[config.mk]
export PLATFORM = ihp-sg13g2
export DESIGN_NAME = account_server
export DESIGN_NICKNAME = d
export VERILOG_FILES = /design/src/rtl/atm_pkg.sv /design/src/rtl/acct_store.sv /design/src/rtl/account_server.sv
export SDC_FILE = /design/constraint.sdc
export NUM_CORES = 1
export LEC_CHECK = 0
export BUFFER_PORTS_ARGS = -buffer_cell sg13g2_buf_1
export CAP_MARGIN = 10
export CORE_MARGIN = 35
export CORE_UTILIZATION = 47
export CTS_BUF_LIST = sg13g2_buf_8 sg13g2_buf_16
export CTS_CLUSTER_DIAMETER = 50
export DETAILED_ROUTE_END_ITERATION = 6
export PLACE_DENSITY = 0.75
export SYNTH_ARGS = -nofsm -noshare
export SYNTH_HDL_FRONTEND = slang
export SYNTH_HIERARCHICAL = 1
export SYNTH_SLANG_ARGS = --single-unit
[constraint.sdc]
create_clock -name clk -period 3.3 [get_ports clk]
set_clock_uncertainty 0.05 [all_clocks]
set_input_delay 0.66 -clock clk [delete_from_list [all_inputs] [get_ports clk]]
set_output_delay 0.66 -clock clk [all_outputs]
set_load 0.05 [all_outputs]
[src/rtl/atm_pkg.sv]
// Shared definitions for the ATM account server: op codes, response status codes,
// controller state encoding and the default register width.
package atm_pkg;

  localparam int REG_WIDTH_DEF = 12;

  typedef enum logic [2:0] {
    OP_DEP  = 3'b000,
    OP_WD   = 3'b001,
    OP_BAL  = 3'b010,
    OP_XFER = 3'b011,
    OP_AUTH = 3'b100
  } op_e;

  typedef enum logic [2:0] {
    ST_OK      = 3'b000,
    ST_NO_ACCT = 3'b001,
    ST_BAD_PIN = 3'b010,
    ST_LOCKED  = 3'b011,
    ST_INSUFF  = 3'b100,
    ST_NO_DST  = 3'b101,
    ST_BAD_AMT = 3'b110,
    ST_BAD_OP  = 3'b111
  } status_e;

  typedef enum logic [1:0] {
    S_IDLE   = 2'b00,
    S_LOOKUP = 2'b01,
    S_EXEC   = 2'b10,
    S_RESP   = 2'b11
  } state_e;

  function automatic logic op_is_valid(logic [2:0] op);
    return op <= OP_AUTH;
  endfunction

  function automatic logic op_moves_money(logic [2:0] op);
    return (op == OP_DEP) || (op == OP_WD) || (op == OP_XFER);
  endfunction

endpackage

[src/rtl/acct_store.sv]
// Account slot register file: one provisioning write port, one execute port that
// updates a source and a destination slot together, combinational read of one slot.
module acct_store
  import atm_pkg::*;
#(
  parameter int NUM_ACCOUNTS = 4,
  parameter int REG_WIDTH    = REG_WIDTH_DEF,
  localparam int IW          = $clog2(NUM_ACCOUNTS)
) (
  input  logic                 clk,
  input  logic                 rst,
  input  logic                 cfg_we,
  input  logic [IW-1:0]        cfg_idx,
  input  logic [REG_WIDTH-1:0] cfg_acct,
  input  logic [REG_WIDTH-1:0] cfg_pin,
  input  logic [REG_WIDTH-1:0] cfg_bal,
  input  logic                 src_we,
  input  logic [IW-1:0]        src_idx,
  input  logic [REG_WIDTH-1:0] src_bal,
  input  logic [1:0]           src_cnt,
  input  logic                 src_lock,
  input  logic                 dst_we,
  input  logic [IW-1:0]        dst_idx,
  input  logic [REG_WIDTH-1:0] dst_bal,
  input  logic [IW-1:0]        rd_idx,
  output logic                 rd_valid,
  output logic [REG_WIDTH-1:0] rd_acct,
  output logic [REG_WIDTH-1:0] rd_pin,
  output logic [REG_WIDTH-1:0] rd_bal,
  output logic [1:0]           rd_cnt,
  output logic                 rd_lock
);

  logic [NUM_ACCOUNTS-1:0] valid;
  logic [NUM_ACCOUNTS-1:0] lock;
  logic [REG_WIDTH-1:0]    acct [NUM_ACCOUNTS];
  logic [REG_WIDTH-1:0]    pin  [NUM_ACCOUNTS];
  logic [REG_WIDTH-1:0]    bal  [NUM_ACCOUNTS];
  logic [1:0]              cnt  [NUM_ACCOUNTS];

  // Provisioning and execute writes never coincide: the controller only lets cfg through in IDLE.
  always_ff @(posedge clk or negedge rst) begin
    if (!rst) begin
      for (int i = 0; i < NUM_ACCOUNTS; i++) begin
        valid[i] <= 1'b0;
        lock[i]  <= 1'b0;
        acct[i]  <= '0;
        pin[i]   <= '0;
        bal[i]   <= '0;
        cnt[i]   <= '0;
      end
    end else if (cfg_we) begin
      valid[cfg_idx] <= 1'b1;
      acct[cfg_idx]  <= cfg_acct;
      pin[cfg_idx]   <= cfg_pin;
      bal[cfg_idx]   <= cfg_bal;
      cnt[cfg_idx]   <= '0;
      lock[cfg_idx]  <= 1'b0;
    end else begin
      if (dst_we) bal[dst_idx] <= dst_bal;
      if (src_we) begin
        bal[src_idx]  <= src_bal;
        cnt[src_idx]  <= src_cnt;
        lock[src_idx] <= src_lock;
      end
    end
  end

  assign rd_valid = valid[rd_idx];
  assign rd_acct  = acct[rd_idx];
  assign rd_pin   = pin[rd_idx];
  assign rd_bal   = bal[rd_idx];
  assign rd_cnt   = cnt[rd_idx];
  assign rd_lock  = lock[rd_idx];

endmodule

[src/rtl/account_server.sv]
// ATM account server: accepts one request, scans the slot file for source and
// destination accounts, executes the operation in a single commit cycle, then responds.
module account_server
  import atm_pkg::*;
#(
  parameter int NUM_ACCOUNTS = 4,
  parameter int REG_WIDTH    = REG_WIDTH_DEF
) (
  input  logic                            clk,
  input  logic                            rst,
  input  logic                            req_valid,
  output logic                            req_ready,
  input  logic [2:0]                      req_op,
  input  logic [REG_WIDTH-1:0]            req_acct,
  input  logic [REG_WIDTH-1:0]            req_pin,
  input  logic [REG_WIDTH-1:0]            req_dst,
  input  logic [REG_WIDTH-1:0]            req_amount,
  output logic                            rsp_valid,
  input  logic                            rsp_ready,
  output logic [2:0]                      rsp_status,
  output logic [REG_WIDTH-1:0]            rsp_balance,
  input  logic                            cfg_we,
  input  logic [$clog2(NUM_ACCOUNTS)-1:0] cfg_idx,
  input  logic [REG_WIDTH-1:0]            cfg_acct,
  input  logic [REG_WIDTH-1:0]            cfg_pin,
  input  logic [REG_WIDTH-1:0]            cfg_bal
);

  localparam int W  = REG_WIDTH;
  localparam int IW = $clog2(NUM_ACCOUNTS);
  localparam logic [IW:0] SCAN_END = NUM_ACCOUNTS[IW:0];

  state_e      state;
  logic        idle_q;
  logic [IW:0] scan_idx;
  logic        vld_p0, src_found, dst_found;

  logic [2:0]   op_q;
  logic [W-1:0] acct_q, pin_q, dst_q, amt_q;
  logic          slot_vld_p0, lock_p0;
  logic [IW-1:0] idx_p0;
  logic [W-1:0]  acct_p0, pin_p0, bal_p0;
  logic [1:0]    cnt_p0;
  logic [IW-1:0] src_idx, dst_idx;
  logic [W-1:0]  src_pin, src_bal, dst_bal;
  logic [1:0]    src_cnt;
  logic          src_lock;

  logic          rd_valid, rd_lock;
  logic [W-1:0]  rd_acct, rd_pin, rd_bal;
  logic [1:0]    rd_cnt;

  status_e       ex_status;
  logic          ex_src_we, ex_dst_we, ex_lock;
  logic [W-1:0]  ex_src_bal, ex_dst_bal, ex_rsp_bal;
  logic [1:0]    ex_cnt;
  logic [W:0]    src_sum, dst_sum;

  logic accept, cfg_go, src_hit, dst_hit, exec;

  assign req_ready = idle_q && !cfg_we;
  assign accept    = req_valid && req_ready;
  assign cfg_go    = cfg_we && (state == S_IDLE);
  assign exec      = (state == S_EXEC);
  assign src_hit   = (state == S_LOOKUP) && vld_p0 && slot_vld_p0 && !src_found && (acct_p0 == acct_q);
  assign dst_hit   = (state == S_LOOKUP) && vld_p0 && slot_vld_p0 && !dst_found && (acct_p0 == dst_q);

  acct_store #(.NUM_ACCOUNTS(NUM_ACCOUNTS), .REG_WIDTH(REG_WIDTH)) u_store (
    .clk(clk), .rst(rst),
    .cfg_we(cfg_go), .cfg_idx(cfg_idx), .cfg_acct(cfg_acct), .cfg_pin(cfg_pin), .cfg_bal(cfg_bal),
    .src_we(exec && ex_src_we), .src_idx(src_idx), .src_bal(ex_src_bal), .src_cnt(ex_cnt),
    .src_lock(ex_lock),
    .dst_we(exec && ex_dst_we), .dst_idx(dst_idx), .dst_bal(ex_dst_bal),
    .rd_idx(scan_idx[IW-1:0]), .rd_valid(rd_valid), .rd_acct(rd_acct), .rd_pin(rd_pin),
    .rd_bal(rd_bal), .rd_cnt(rd_cnt), .rd_lock(rd_lock)
  );

  // Scan control: slot k is read into the _p0 stage on one edge and matched on the next,
  // so LOOKUP spends one extra edge draining the final slot before EXEC.
  always_ff @(posedge clk or negedge rst) begin
    if (!rst) begin
      state       <= S_IDLE;
      idle_q      <= 1'b0;
      scan_idx    <= '0;
      vld_p0      <= 1'b0;
      src_found   <= 1'b0;
      dst_found   <= 1'b0;
      rsp_valid   <= 1'b0;
      rsp_status  <= ST_OK;
      rsp_balance <= '0;
    end else begin
      case (state)
        S_IDLE: begin
          idle_q <= 1'b1;
          if (accept) begin
            state     <= S_LOOKUP;
            idle_q    <= 1'b0;
            scan_idx  <= '0;
            vld_p0    <= 1'b0;
            src_found <= 1'b0;
            dst_found <= 1'b0;
          end
        end
        S_LOOKUP: begin
          vld_p0   <= (scan_idx != SCAN_END);
          scan_idx <= scan_idx + 1'b1;
          if (src_hit) src_found <= 1'b1;
          if (dst_hit) dst_found <= 1'b1;
          if (scan_idx == SCAN_END) state <= S_EXEC;
        end
        S_EXEC: begin
          state       <= S_RESP;
          rsp_valid   <= 1'b1;
          rsp_status  <= ex_status;
          rsp_balance <= ex_rsp_bal;
        end
        S_RESP: begin
          if (rsp_ready) begin
            state     <= S_IDLE;
            rsp_valid <= 1'b0;
            idle_q    <= 1'b1;
          end
        end
        default: state <= S_IDLE;
      endcase
    end
  end

  // Request capture, _p0 slot snapshot and matched-slot copies (datapath, no reset)
  always_ff @(posedge clk) begin
    if (accept) begin
      op_q   <= req_op;
      acct_q <= req_acct;
      pin_q  <= req_pin;
      dst_q  <= req_dst;
      amt_q  <= req_amount;
    end
    if (state == S_LOOKUP) begin
      slot_vld_p0 <= rd_valid;
      idx_p0      <= scan_idx[IW-1:0];
      acct_p0     <= rd_acct;
      pin_p0      <= rd_pin;
      bal_p0      <= rd_bal;
      cnt_p0      <= rd_cnt;
      lock_p0     <= rd_lock;
    end
    if (src_hit) begin
      src_idx  <= idx_p0;
      src_pin  <= pin_p0;
      src_bal  <= bal_p0;
      src_cnt  <= cnt_p0;
      src_lock <= lock_p0;
    end
    if (dst_hit) begin
      dst_idx <= idx_p0;
      dst_bal <= bal_p0;
    end
  end

  assign src_sum = {1'b0, src_bal} + {1'b0, amt_q};
  assign dst_sum = {1'b0, dst_bal} + {1'b0, amt_q};

  // EXEC decision: priority-ordered checks, committed to the store on the EXEC edge
  always_comb begin
    ex_status  = ST_OK;
    ex_src_we  = 1'b0;
    ex_dst_we  = 1'b0;
    ex_src_bal = src_bal;
    ex_dst_bal = dst_bal;
    ex_cnt     = src_cnt;
    ex_lock    = src_lock;
    if (!op_is_valid(op_q)) begin
      ex_status = ST_BAD_OP;
    end else if (!src_found) begin
      ex_status = ST_NO_ACCT;
    end else if (src_lock) begin
      ex_status = ST_LOCKED;
    end else if (pin_q != src_pin) begin
      ex_src_we = 1'b1;
      ex_cnt    = src_cnt + 2'd1;
      if (src_cnt == 2'd2) begin
        ex_lock   = 1'b1;
        ex_status = ST_LOCKED;
      end else begin
        ex_status = ST_BAD_PIN;
      end
    end else begin
      ex_src_we = 1'b1;
      ex_cnt    = 2'd0;
      if (op_moves_money(op_q) && (amt_q == '0)) begin
        ex_status = ST_BAD_AMT;
      end else if ((op_q == OP_XFER) && (!dst_found || (dst_idx == src_idx))) begin
        ex_status = ST_NO_DST;
      end else if (((op_q == OP_WD) || (op_q == OP_XFER)) && (amt_q > src_bal)) begin
        ex_status = ST_INSUFF;
      end else if (op_q == OP_DEP) begin
        if (src_sum[W]) ex_status = ST_BAD_AMT;
        else            ex_src_bal = src_sum[W-1:0];
      end else if (op_q == OP_WD) begin
        ex_src_bal = src_bal - amt_q;
      end else if (op_q == OP_XFER) begin
        if (dst_sum[W]) begin
          ex_status = ST_BAD_AMT;
        end else begin
          ex_src_bal = src_bal - amt_q;
          ex_dst_bal = dst_sum[W-1:0];
          ex_dst_we  = 1'b1;
        end
      end
    end
    ex_rsp_bal = (ex_status == ST_OK) ? ex_src_bal : '0;
  end

endmodule

== Yosys cells after proc, flatten, opt, wreduce, memory -nomap -nowiden ==
Index checks and enable logic that the tools add are counted.
W data, S select, Z words.

* Register bits: 321
* Bits in latches: 0
* RAM bits: 0
* ROM bits: 0
* Bits of input ports: 94
* Output and inout port bits: 17
* Logic and storage cells: 253
* Memories: 0

* $add $sub $neg: 5
* Multiply operators: 0
* Div/mod/pow operators: 0
* $lt $le $gt $ge: 14
* Eq/ne operators: 17
* Shift operators: 0
* Multiplexer cells: 122
* Bitwise operators: 9
* Reduce and logical (&&, ||, !) cells: 40

{| class="wikitable"
|+ Operators with widths
! cell !! count
|-
| $mux W12 || 33
|-
| $bwmux W48 || 5
|-
| $mux W48 || 4
|-
| $bmux W12 S2 || 3
|-
| $demux W12 S2 || 3
|-
| $mux W3 || 13
|-
| $mux W1 || 30
|-
| $add A12 B12 Y13 || 2
|-
| $eq A12 B12 Y1 || 2
|-
| $mux W2 || 11
|-
| $logic_and A1 B1 Y1 || 19
|-
| $mux W8 || 2
|-
| $ge A3 B3 Y1 const B || 4
|-
| $gt A12 B12 Y1 || 1
|-
| $logic_not A12 Y1 || 1
|-
| $ne A12 B12 Y1 || 1
|-
| $not A2 Y3 || 4
|-
| $sub A12 B12 Y12 || 1
|-
| $pmux W1 S2 || 5
|-
| $lt A2 B3 Y1 const B || 3
|-
| $lt A3 B1 Y1 const B || 3
|-
| $reduce_and A3 Y1 || 3
|-
| $and A8 B8 Y8 || 1
|-
| $bwmux W8 || 1
|-
| 31 further kinds || 52
|}

== Depth between registers and ports, before layout ==
Gate-level depths: netlist (run 1).

* Word-level depth: 18
* Mapped depth: 17
* Depth with buffers taken out: 12

== Hierarchy ==
Netlist (run 1), hierarchy kept.

{| class="wikitable"
|+ Modules (own cells, without submodules)
! module !! times used !! cells an instance !! area an instance (um2) !! sequential area each (um2)
|-
| account_server || 1 || 947 || 16720.8 || 7887.2
|-
| acct_store || 1 || 743 || 16061.5 || 7838.2
|}

== Least setup slack after synthesis (run 1) ==
OpenSTA, ideal clock, no wires.

* Path type: register to register
* From: register src_bal[1]
* To: register u_store/bal[41] (netlist bit)
* Data arrival time: 2083 ps
* Required time: 3131 ps
* Slack: 1048 ps
* Cell stages (with the launch flop): 16
* Path buffers: 4
* Period minus slack after synthesis: 2252 ps
* Path through: dfrbpq_1 -> buf_8 -> nand2b_1 -> and3_1 -> a221oi_1 -> o21ai_1 -> a21o_1 -> buf_8 -> nand3b_1 -> buf_2 -> nor4_1 -> inv_1 -> nor3_2 -> buf_2 -> mux2_1 -> a21o_1

* Cells in the longest elaborated chain, start to end: 15
* Elaborated cells between the ends (all ways): 37
* Classes of those cells: add/sub: 2; order compare: 1; mux: 32; reduce/logical: 2

{| class="wikitable"
|+ RTL lines
! element !! RTL line !! text
|-
| from (decl) || account_server.sv:45 || <nowiki>logic [W-1:0] src_pin, src_bal, dst_bal;</nowiki>
|-
| from (signal assigned) || account_server.sv:150 || <nowiki>src_bal <= bal_p0;</nowiki>
|-
| $sub A12 B12 Y12 or $gt A12 B12 Y1 (tied branches) || account_server.sv:200, account_server.sv:205, account_server.sv:194 ||
|-
| $mux W12 or $logic_and A1 B1 Y1 (tied branches) || account_server.sv:202, account_server.sv:194 ||
|-
| $mux W12, or another cell as far along || account_server.sv:201 || <nowiki>end else if (op_q == OP_XFER) begin</nowiki>
|-
| $mux W12, or another cell as far along || account_server.sv:199 || <nowiki>end else if (op_q == OP_WD) begin</nowiki>
|-
| $mux W12, or another cell as far along || account_server.sv:196 || <nowiki>end else if (op_q == OP_DEP) begin</nowiki>
|-
| $mux W12, or another cell as far along || account_server.sv:194 || <nowiki>end else if (((op_q == OP_WD) || (op_q == OP_XFER)) && (amt_q > src_bal)) begin</nowiki>
|-
| $mux W12, or another cell as far along || account_server.sv:192 || <nowiki>end else if ((op_q == OP_XFER) && (!dst_found || (dst_idx == src_idx))) begin</nowiki>
|-
| $mux W12, or another cell as far along || account_server.sv:190 || <nowiki>if (op_moves_money(op_q) && (amt_q == '0)) begin</nowiki>
|-
| $mux W12, or another cell as far along || account_server.sv:178 || <nowiki>end else if (pin_q != src_pin) begin</nowiki>
|-
| $mux W12, or another cell as far along || account_server.sv:176 || <nowiki>end else if (src_lock) begin</nowiki>
|-
| $mux W12 or $mux W48 (tied branches) || account_server.sv:174, acct_store.sv:60 ||
|-
| $mux W12 or $mux W48 (tied branches) || account_server.sv:172, acct_store.sv:52 ||
|-
| $bwmux W48 || acct_store.sv:62 || <nowiki>bal[src_idx] <= src_bal;</nowiki>
|-
| $mux W48 * || acct_store.sv:61 || <nowiki>if (src_we) begin</nowiki>
|-
| $mux W48 * || acct_store.sv:52 || <nowiki>end else if (cfg_we) begin</nowiki>
|-
| to (signal, indexed assignment) || acct_store.sv:56 || <nowiki>bal[cfg_idx] <= cfg_bal;</nowiki>
|-
| to (signal, indexed assignment) || acct_store.sv:60 || <nowiki>if (dst_we) bal[dst_idx] <= dst_bal;</nowiki>
|-
| to (signal, indexed assignment) || acct_store.sv:62 ||
|-
| to (decl) || acct_store.sv:38 || <nowiki>logic [REG_WIDTH-1:0] bal [NUM_ACCOUNTS];</nowiki>
|}

Every way passes the cells marked *; elsewhere a longest branch is shown, timed or not. The select of a mux whose other input is x is not followed.
A chain may end at the register's enable or synchronous reset.

== Worst setup path after layout (run 1) ==
* From: register pin_q[11]
* To: register u_store/bal[40] (netlist bit)

* Cells in the longest elaborated chain, start to end: 11
* Elaborated cells between the ends (all ways): 20
* Classes of those cells: eq/ne: 1; mux: 18; reduce/logical: 1

{| class="wikitable"
|+ RTL lines
! element !! RTL line !! text
|-
| from (decl) || account_server.sv:39 || <nowiki>logic [W-1:0] acct_q, pin_q, dst_q, amt_q;</nowiki>
|-
| from (signal assigned) || account_server.sv:134 || <nowiki>pin_q <= req_pin;</nowiki>
|-
| $ne A12 B12 Y1 * || account_server.sv:178 ||
|-
| $mux W12 or $mux W1 (tied branches) || account_server.sv:178 ||
|-
| $mux W12 or $mux W1 (tied branches) || account_server.sv:176 ||
|-
| $mux W12 or $mux W1 (tied branches) || account_server.sv:174 || <nowiki>end else if (!src_found) begin</nowiki>
|-
| $mux W12 or $mux W1 (tied branches) || account_server.sv:172 || <nowiki>if (!op_is_valid(op_q)) begin</nowiki>
|-
| $bwmux W48 or $logic_and A1 B1 Y1 (tied branches) || acct_store.sv:60, account_server.sv:73 ||
|-
| $mux W48 || acct_store.sv:60 ||
|-
| $mux W48 || acct_store.sv:52 ||
|-
| $bwmux W48 || acct_store.sv:62 ||
|-
| $mux W48 * || acct_store.sv:61 ||
|-
| $mux W48 * || acct_store.sv:52 ||
|}

Marks and branches as above.

==> run metrics, run 1 <==
routability cong. between 0.4 and 0.5; IO Count 111; post-DR wirelength/cell between 30 and 40 um; Reg-to-Reg Start pin_q[11]$_DFFE_PP_; Critical R2R Capture u_store/bal[40]$_DFFE_PN0P_; WP data required 3.48 ns; Hold Buf Count CTS 0; die width between 300 and 400 um; fin crit share around 87%; Inserted Clock Buffers about 60; CTS tree done; clk slew on worst S/H paths 0.03 ns; top post-synthesis cells by count dfrbpq_1 (321), mux2_1 (274), o21ai_1 (109), nand2_1 (82), a21oi_1 (81); post-synthesis mux area share ~20%; internal power about 0.013 W; Worst Hold Class reg2reg; synthesis warning total 4; Clk pwr share between 20% and 30%; Clock Latency Late Sink ~0.35 ns; number of global-route vias before repair around 14000; count leader, synth dfrbpq_1; DRT iter0 DRCs about 890; diode count 0; via/cell ratio ~6.7; Crit. Startpoint pin_q[11]$_DFFE_PP_; initial antenna violation count 0; post-synthesis xor/xnor area fraction under 10%; syn avg cell area approximately 19 um^2; CP endpoint u_store/bal[40]$_DFFE_PN0P_; Simple-Gate Fraction of Synth Area 11.3%; share of post-route cells with drive strength above 1 ~5.6%; HP Start vld_p0$_DFFE_PN0P_; GRT overflow 0; port bufs 110; maximum vdd drop 6.93 mV; min cycle time layout around 2.9 ns; Hold Fails Final Rpt 0; f_max between 300 and 400 MHz; DR pass1 iterations 5; max-fanout violation count 0; r2r setup slk between 0.4 and 0.5 ns; Via Count approximately 14000; DIE AREA 0.112 mm^2; status completed; crit path kind reg2reg; RSZ-0062 raised after global routing no; largest family of logic cells by synthesized area multiplexers; first-pass GRT wire length 102000 um; Post-synth top flop dfrbpq_1; post-synth top area share 48.0%; largest net degree at the start of global routing 9; Final Max Tran Viols 0; synth top area cells dfrbpq_1 (48%), mux2_1 (15%), mux4_1 (4.6%); die height around 330 um; logic gate share of total power between 20% and 30%; clk root buf buf_8; drt total wl between 60000 and 70000 um; # nets final approximately 2100; PwrDens 438 mW/mm^2; Reg power frac ~50%; CP arrival 3.05 ns; slew margin rel. about 64%; Antenna Nets Post-Route 0; worst hold slack about 0.24 ns; mapped cell area 0.0328 mm^2; synth unique cells 40; Worst Max-Slew Pin Slew between 0.9 and 1 ns; crit-path cells xor2_1 > nor4_1 > nand2_1 > nor2_2 > nand3b_1 > nand3b_1 > nor4_1 > inv_1 > nor3_2 > buf_2 > mux2_1 > a21o_1; post-synthesis sequential area ratio between 40% and 50%; dpl hpwl around 53000 um; FF-to-FF path depth 12; maximum capacitance violations 0; Compound-Gate Fraction of Synth Area between 10% and 20%; drt drc 0; cts repair resizes 0; FILL cells 3606; Leak Pwr between 2000 and 2500 nW; CTS Sinks between 300 and 400; H-tree Lvls 3; core area 0.0689 mm^2; critical path's largest stage delay 0.33 ns; # setup viols final 0; CP max-delay cell nor4_1; worst-path maximum fanout 8; Site Rows between 60 and 70; starting density of the core around 48%; Longest Clk Path Bufs 3; well tap count 0; global-route usage over all layers under 10%; Final TNS setup 0 ns; leading area contributor after synthesis dfrbpq_1; FF+latch count, synth about 320; CP Launch Type register; postcts setup bufs 0; Sw Ratio 23.3%; area delta synth->final 13.9%; Critical Path Sink Type register; cells after synthesis 1690; Sw Pwr 0.00380 W
cells in the final DEF (no fill, tap or decap), drive strengths merged:
| cell | count |
|---|---|
| or3 | 5 |
| and2 | 25 |
| nor2 | 69 |
| dfrbpq | 321 |
| nand3 | 67 |
| inv | 100 |
| nand2 | 84 |
| xor2 | 40 |
| mux4 | 40 |
| a22oi | 56 |
| and4 | 3 |
| nor3 | 30 |
| buf | 356 |
| o21ai | 109 |
| xnor2 | 35 |
| a21oi | 82 |
| tiehi | 136 |
| or2 | 19 |
| nand4 | 10 |
| nor2b | 21 |
| and3 | 12 |
| nand2b | 27 |
| a221oi | 19 |
| nor4 | 24 |
| nand3b | 6 |
| mux2 | 274 |
| a21o | 72 |
| or4 | 5 |
worst max-delay path: cells and delay by family, from the launching register on:
| family | cells | cell delay (ns) |
|---|---|---|
| flops | 1 | 0.18 |
| simple gates | 7 | 1.69 |
| buf+inv | 2 | 0.39 |
| mux | 1 | 0.19 |
| compound gates | 1 | 0.12 |
| xor+xnor | 1 | 0.11 |
power by group through the flow:
stage	combinational, W	clock, W	sequential (W)
CTS	0.00380	0.00442	0.00815
global route	0.00412	0.00457	0.00827
floorplan	0.00321	0	0.00783
detailed placement	0.00377	0	0.00818
finish	0.00382	0.00440	0.00814
global placement	0.00365	0	0.00812
worst min path at each step:
stage                                               to  slack [ns]  cells after the start
after floorplan                   src_cnt[1]$_DFFE_PP_        0.21                      2
after global placement    u_store/valid[3]$_DFFE_PN0P_        0.22                      1
final                               vld_p0$_DFFE_PN0P_        0.24                      2
after CTS                 u_store/valid[3]$_DFFE_PN0P_        0.24                      1
after detailed placement  u_store/valid[3]$_DFFE_PN0P_        0.23                      1
after global routing      u_store/valid[0]$_DFFE_PN0P_        0.24                      1
kinds of logic (layout without fill, tap and decap cells):
group,after synthesis,in the layout
other,1,136
xor gates and xnor gates,75,75
AOI/OAI and AO/OA,338,338
buffers and inverters,234,456
DFF,321,321
muxes,314,314
and+or+nand+nor,407,407
cell type report:
class | count | area (um^2) | area share, %
Sequential cell | 321 | 15700 | 42.1
Multi-Input combinational cell | 1134 | 14800 | 39.7
Clock buffer | 76 | 3140 | 8.42
Timing Repair Buffer | 280 | 2070 | 5.54
Tie cell | 136 | 987 | 2.64
Inverter | 80 | 439 | 1.18
Clock inverter | 20 | 151 | 0.403
registers in the layout (all words and copies together), names as in the netlist, 3 cells and up:
signal,flops
src_bal,12
dst_q,12
amt_q,12
u_store/bal,48
u_store/lock,4
rsp_balance,12
pin_q,12
acct_p0,12
pin_p0,12
op_q,3
u_store/pin,48
src_pin,12
bal_p0,12
acct_q,12
rsp_status,3
u_store/acct,48
scan_idx,3
dst_bal,12
u_store/valid,4
u_store/cnt,8
layer usage:
layer	wire length (um)	global-route usage [%]	vias up
Metal1	-	-	6844
Metal2	33900	18.7	6376
Metal3	30500	12.6	499
Metal4	3000	0.210	9
Metal5	50	0	-
per-stage QoR:
step | cell area, um^2 | std cells | util, % | setup WS, ns | power, W
after floorplan | 33800 | 1825 | - | 1.05 | 0.0110
after global placement | 34000 | 1951 | 49.4 | 0.529 | 0.0118
after detailed placement | 34000 | 1951 | 49.4 | 0.479 | 0.0119
after CTS | 37300 | 2047 | 54.2 | 0.438 | 0.0164
after global routing | 37300 | 2047 | 54.2 | 0.131 | 0.0170
final | 37300 | 2047 | 54.2 | 0.427 | 0.0164
Power figures use the tool's default switching activity.
==> run 2: changes to the inputs <==
--- a/config.mk
+++ b/config.mk
@@ -5,9 +5,10 @@
 export SDC_FILE = /design/constraint.sdc
 export NUM_CORES = 1
 export LEC_CHECK = 0
+export ABC_CLOCK_PERIOD_IN_PS = 3300
 export BUFFER_PORTS_ARGS = -buffer_cell sg13g2_buf_1
 export CAP_MARGIN = 10
-export CORE_MARGIN = 35
+export CORE_MARGIN = 20
 export CORE_UTILIZATION = 47
 export CTS_BUF_LIST = sg13g2_buf_8 sg13g2_buf_16
 export CTS_CLUSTER_DIAMETER = 50
==> run 2 against run 1 <==
Effect of this change:
- cell count barely moved
- maximum frequency rose by 2.1%
- highest routed layer unchanged
- critical endpoint is now u_store/bal[31]$_DFFE_PN0P_
- critical path depth rose by 2
- flip-flop and latch count did not move
- largest power group unchanged
==> run metrics, run 2 (synthesis gave the netlist of run 1 again) <==
clk root buf buf_8 (unchanged); grt Metal2 use 22.5% (was 18.7%); cts repair resizes 0 (unchanged); DR pass1 iterations 4 (was 5); CP Buf/Inv Count 3 (was 2); GRT overflow 0 (unchanged); Inserted Clock Buffers 63 (was 61); area delta synth->final 14.2% (was 13.9%); Final TNS setup 0 ns (unchanged); critical path's largest stage delay 0.35 ns (was 0.33 ns); slew margin rel. 70.6% (was 63.7%); die width 304 um (was 334 um); CTS Sinks 321 (unchanged); clk slew on worst S/H paths 0.03 ns (about the same); RSZ-0062 raised after global routing no (unchanged); min cycle time layout 2.81 ns (was 2.87 ns); Longest Clk Path Bufs 3 (unchanged); core area 0.0687 mm^2 (was 0.0689 mm^2); CP arrival 3.00 ns (was 3.05 ns); number of global-route vias before repair 14080 (was 14050); crit-path cells buf_2 > a21o_1 > a221oi_1 > or3_1 > a21oi_1 > nor4_2 > nand4_1 > buf_1 > nand2_1 > o21ai_1 > inv_1 > nand3_1 > a22oi_1 > a21o_1 (was xor2_1 > nor4_1 > nand2_1 > nor2_2 > nand3b_1 > nand3b_1 > nor4_1 > inv_1 > nor3_2 > buf_2 > mux2_1 > a21o_1); fin area 0.0374 mm^2 (was 0.0373 mm^2); Critical Path Sink Type register (unchanged); well tap count 0 (unchanged); Metal3 usage in global routing 14.8% (was 12.6%); CP max-delay cell a221oi_1 (was nor4_1); Final Util 54.4% (was 54.2%); Metal3 wire length 29600 um (was 30500 um); IO Count 111 (unchanged); placed cell count 1948 (was 1951); via/cell ratio 6.70 (was 6.71); crit path kind reg2reg (unchanged); r2r setup slk 0.49 ns (was 0.43 ns); busiest grt layer Metal2 (unchanged); FILL cells 3545 (was 3606); DRT iter0 DRCs 960 (was 893); Hold Buf Count CTS 0 (unchanged); Via Count 13713 (was 13728); DIE AREA 0.0925 mm^2 (was 0.112 mm^2); WP data required 3.48 ns (about the same); Metal4 WL 3300 um (was 3000 um); area post-placement 0.0340 mm^2 (about the same); CTS tree done (unchanged); H-tree Lvls 3 (unchanged); drt total wl 66500 um (was 67400 um); f_max 355 MHz (was 348 MHz); most common cell after layout, fill and taps aside dfrbpq_1 (unchanged); Hold Fails Final Rpt 0 (unchanged); Worst Hold Class reg2reg (unchanged); initial antenna violation count 0 (unchanged); Routed Metal2 length 33600 um (was 33900 um); diode count 0 (unchanged); drt drc 0 (unchanged); worst-path maximum fanout 8 (unchanged); Leak Pwr 2230 nW (about the same); Antenna Nets Post-Route 0 (unchanged); postcts setup bufs 0 (unchanged); largest net degree at the start of global routing 9 (unchanged); maximum vdd drop 10.5 mV (was 6.93 mV); Final Max Tran Viols 0 (unchanged); maximum capacitance violations 0 (unchanged); # nets final 2107 (was 2108); first-pass GRT wire length 101000 um (was 102000 um); commonest non-fill, non-tap cells in the layout dfrbpq_1 (321), mux2_1 (274), buf_1 (270) (was dfrbpq_1 (321), mux2_1 (274), buf_1 (272)); status completed (unchanged); max-fanout violation count 0 (unchanged); fin crit share 85.3% (was 87.1%); overall power 0.0165 W (was 0.0164 W); post-DR wirelength/cell 32.4 um (was 32.9 um); largest registers u_store/acct x48, u_store/bal x48, u_store/pin x48 (unchanged); Metal4 Track Usage GR 0.390% (was 0.210%); Clock Latency Late Sink 0.35 ns (about the same); port bufs 110 (unchanged); share of post-route cells with drive strength above 1 5.76% (was 5.62%); PwrDens 441 mW/mm^2 (was 438 mW/mm^2); Worst Max-Slew Pin Slew 0.738 ns (was 0.911 ns); CP Launch Type register (unchanged); most used cell, CP a21o_1; Site Rows 69 (unchanged); Top delay family on crit path simple AND/OR/NAND/NOR gates (unchanged); Final Instance Count excl. Fillers 2048 (was 2047); global-route usage over all layers 9.21% (was 7.73%); # setup viols final 0 (unchanged); dpl hpwl 51100 um (was 53200 um); starting density of the core 47.7% (was 47.6%); routability cong. 0.497 (was 0.492); die height 304 um (was 334 um)
## run 2: final timing paths
| path | startpoint | endpoint | cells after the start |
|---|---|---|---|
| setup / recovery | amt_q[3]$_DFFE_PP_ | u_store/bal[31]$_DFFE_PN0P_ | 14 |
| hold / removal | rsp_balance[11]$_DFFE_PN0P_ | rsp_balance[11]$_DFFE_PN0P_ | 2 |
| setup reg to reg | amt_q[3]$_DFFE_PP_ | u_store/bal[31]$_DFFE_PN0P_ | 14 |
| hold reg to reg | rsp_balance[11]$_DFFE_PN0P_ | rsp_balance[11]$_DFFE_PN0P_ | 2 |
| max in group asynchronous | rst | u_store/acct[9]$_DFFE_PN0P_ | 4 |
| min in group asynchronous | rst | u_store/bal[16]$_DFFE_PN0P_ | 1 |
## run 2: cell type report
class	instances	area (um^2)	share of cell area, %
tie cells	136	987	2.64
inverters	80	439	1.17
repair buffers	277	2040	5.44
flip-flops and latches	321	15700	42.0
clock buffers	79	3260	8.70
clock inverters	21	154	0.412
multi-input cells	1134	14800	39.6
## run 2: through the flow
stage / hold WS, ns / setup slack [ns]
global placement: 0.222 / 0.592
detailed placement: 0.225 / 0.516
global route: 0.239 / 0.265
CTS: 0.232 / 0.501
finish: 0.228 / 0.487
floorplan: 0.212 / 1.05
## run 2: worst register-to-register path, stage delays in order (launching register included)
cell and delay (ns):
dfrbpq_1 0.22, buf_2 0.15, a21o_1 0.12, a221oi_1 0.35
or3_1 0.26, a21oi_1 0.11, nor4_2 0.23, nand4_1 0.30
buf_1 0.21, nand2_1 0.07, o21ai_1 0.16, inv_1 0.15
nand3_1 0.11, a22oi_1 0.12, a21o_1 0.10
## run 2: layer usage
metal   part of all wire [%]  up-vias
Metal4                   5.0        9
Metal5                 0.050        -
Metal1                     -     6822
Metal3                    44      525
Metal2                    51     6357
## run 2: power breakdown
part,switching (W),internal (W)
Clock,0.00139,0.00316
Sequential,0.000734,0.00737
Combinational,0.00170,0.00214
Total,0.00383,0.0127
==> run 3: changes to the inputs <==
--- a/config.mk
+++ b/config.mk
@@ -5,15 +5,16 @@
 export SDC_FILE = /design/constraint.sdc
 export NUM_CORES = 1
 export LEC_CHECK = 0
+export ABC_AREA = 0
 export ABC_CLOCK_PERIOD_IN_PS = 3300
 export BUFFER_PORTS_ARGS = -buffer_cell sg13g2_buf_1
 export CAP_MARGIN = 10
 export CORE_MARGIN = 20
-export CORE_UTILIZATION = 47
+export CORE_UTILIZATION = 30
 export CTS_BUF_LIST = sg13g2_buf_8 sg13g2_buf_16
 export CTS_CLUSTER_DIAMETER = 50
 export DETAILED_ROUTE_END_ITERATION = 6
-export PLACE_DENSITY = 0.75
+export PLACE_DENSITY = 0.55
 export SYNTH_ARGS = -nofsm -noshare
 export SYNTH_HDL_FRONTEND = slang
 export SYNTH_HIERARCHICAL = 1
==> run 3 against run 2 <==
Effect of this change:
- the flow now finishes with violations (max-fanout violations)
- worst hold slack improved by 0.0031 ns
- die area increased by 48%
- utilization decreased by 19 points
- global-route usage decreased by 2.3 points
- sequential share of layout area decreased by 0.93 points
- clock-buffer cell count increased by 14
- clock power increased by 22%
- critical path depth decreased by 2
- design area increased by 2.3%
- flip-flop and latch count unchanged
==> run metrics, run 3 (synthesis gave the netlist of run 1 again) <==
status finished, violations left (was completed); failing checks max-fanout violations; Leak Pwr 4570 nW (was 2230 nW); dpl hpwl 56900 um (was 51100 um); drt total wl 72900 um (was 66500 um); WP data required 3.45 ns (was 3.48 ns); Metal4 WL 2330 um (was 3300 um); f_max 335 MHz (was 355 MHz); r2r setup slk 0.31 ns (was 0.49 ns); Hold Buf Count CTS 0 (unchanged); CP arrival 3.14 ns (was 3.00 ns); dpl ws 0.416 ns (was 0.516 ns); diode count 0 (unchanged); die height 371 um (was 304 um); critical path's largest stage delay 0.46 ns (was 0.35 ns); fin worst setup slack 0.312 ns (was 0.487 ns); RSZ-0062 raised after global routing no (unchanged); post-DR wirelength/cell 35.3 um (was 32.4 um); PwrDens 458 mW/mm^2 (was 441 mW/mm^2); Metal3 wire length 33000 um (was 29600 um); H-tree Lvls 4 (was 3); FILL cells 6687 (was 3545); crit path kind reg2reg (unchanged); CP max-delay cell nor4_1 (was a221oi_1); die width 371 um (was 304 um); via/cell ratio 6.59 (was 6.70); drt drc 0 (unchanged); Clk pwr share 31.7% (was 27.6%); commonest non-fill, non-tap cells in the layout dfrbpq_1 (321), mux2_1 (274), buf_1 (274) (was dfrbpq_1 (321), mux2_1 (274), buf_1 (270)); Final TNS setup 0 ns (unchanged); cts repair resizes 0 (unchanged); logic gate share of total power 22.0% (was 23.3%); # nets final 2121 (was 2107); crit-path cells buf_1 > nand2_1 > nand3_1 > a221oi_1 > a22oi_1 > a21oi_1 > o21ai_1 > nor4_1 > nand3_1 > buf_1 > mux2_1 > a21o_1 (was buf_2 > a21o_1 > a221oi_1 > or3_1 > a21oi_1 > nor4_2 > nand4_1 > buf_1 > nand2_1 > o21ai_1 > inv_1 > nand3_1 > a22oi_1 > a21o_1); clk root buf buf_16 (was buf_8); Longest Clk Path Bufs 3 (unchanged); Critical Path Sink Type register (unchanged); CTS tree done (unchanged); slew margin rel. 77.8% (was 70.6%); max-fanout violation count 1 (was 0); Inserted Clock Buffers 74 (was 63); maximum capacitance violations 0 (unchanged); Site Rows 86 (was 69); clk slew on worst S/H paths 0.02 ns (was 0.03 ns); Reg power frac 46.3% (was 49.1%); min cycle time layout 2.99 ns (was 2.81 ns); initial antenna violation count 0 (unchanged); number of global-route vias before repair 14370 (was 14080); Sw Pwr 0.00402 W (was 0.00383 W); Final Max Tran Viols 0 (unchanged); Clock Latency Late Sink 0.32 ns (was 0.35 ns); GRT overflow 0 (unchanged); share of post-route cells with drive strength above 1 6.54% (was 5.76%); Worst Hold Class reg2reg (unchanged); DR pass1 iterations 4 (unchanged); IO Count 111 (unchanged); most common cell after layout, fill and taps aside dfrbpq_1 (unchanged); worst-path maximum fanout 7 (was 8); fin crit share 90.6% (was 85.3%); Via Count 13607 (was 13713); largest registers u_store/acct x48, u_store/bal x48, u_store/pin x48 (unchanged); port bufs 110 (unchanged); CTS Sinks 321 (unchanged); postcts setup bufs 0 (unchanged); first-pass GRT wire length 109000 um (was 101000 um); Sw Ratio 23.0% (was 23.2%); global-route usage over all layers 6.90% (was 9.21%); DRT iter0 DRCs 803 (was 960); well tap count 0 (unchanged); routability cong. 0.507 (was 0.497); core area 0.107 mm^2 (was 0.0687 mm^2); # setup viols final 0 (unchanged); CP Launch Type register (unchanged); Worst Max-Slew Pin Slew 0.556 ns (was 0.738 ns); starting density of the core 30.5% (was 47.7%); Routed Metal2 length 37500 um (was 33600 um); largest net degree at the start of global routing 17 (was 9); area delta synth->final 16.7% (was 14.2%); DIE AREA 0.137 mm^2 (was 0.0925 mm^2); internal power 0.0135 W (was 0.0127 W); Antenna Nets Post-Route 0 (unchanged); Hold Fails Final Rpt 0 (unchanged); maximum vdd drop 5.05 mV (was 10.5 mV)
-- run 3: path summary, 6_finish.rpt --
check                                             start                           end  cells after the start
max in group asynchronous                           rst    u_store/bal[1]$_DFFE_PN0P_                      4
max reg2reg                          amt_q[8]$_DFFE_PP_   u_store/bal[19]$_DFFE_PN0P_                     12
min                        u_store/valid[2]$_DFFE_PN0P_  u_store/valid[2]$_DFFE_PN0P_                      1
max                                  amt_q[8]$_DFFE_PP_   u_store/bal[19]$_DFFE_PN0P_                     12
min reg2reg                u_store/valid[2]$_DFFE_PN0P_  u_store/valid[2]$_DFFE_PN0P_                      1
min in group asynchronous                           rst    u_store/pin[7]$_DFFE_PN0P_                      1
-- run 3: per-stage QoR --
stage	instances	hold slack (ns)	util, %	power [W]	instance area [um^2]
floorplan	1825	0.212	-	0.0110	33800
global placement	1951	0.225	31.7	0.0119	34000
detailed placement	1951	0.226	31.7	0.0120	34000
CTS	2064	0.232	35.7	0.0176	38300
global route	2064	0.244	35.7	0.0182	38300
finish	2064	0.231	35.7	0.0175	38300
-- run 3: layout make-up --
| cell class | instances | area, um^2 | share of cell area (%) |
|---|---|---|---|
| sequential | 321 | 15700 | 41.1 |
| timing repair buffer | 280 | 2050 | 5.37 |
| multi-input combinational | 1134 | 14800 | 38.7 |
| clock buffer | 93 | 4090 | 10.7 |
| tie | 136 | 987 | 2.58 |
| clock inverter | 20 | 156 | 0.408 |
| inverter | 80 | 439 | 1.15 |
-- run 3: power by group through the flow --
| stage | logic (W) | registers [W] | clock network, W |
|---|---|---|---|
| 6_report | 0.00386 | 0.00811 | 0.00555 |
| 5_1_grt | 0.00423 | 0.00826 | 0.00576 |
| 4_1_cts | 0.00388 | 0.00813 | 0.00559 |
| 3_5_place_dp | 0.00385 | 0.00816 | 0 |
| 3_3_place_gp | 0.00380 | 0.00812 | 0 |
| 2_1_floorplan | 0.00321 | 0.00783 | 0 |
-- run 3: critical path, delay by kind of cell, from the launching register on --
family | cells | cell delay [ns]
simple gates | 4 | 1.02
compound gates | 5 | 0.95
mux | 1 | 0.19
flops | 1 | 0.19
buf+inv | 2 | 0.45
-- run 3: routing by layer --
layer   share of wire, %  global-route usage, %  vias up
Metal1                 -                      -     6871
Metal2                51                   16.6     6355
Metal3                45                   11.4      373
Metal4               3.2                  0.101        8
Metal5              0.14                      0        -
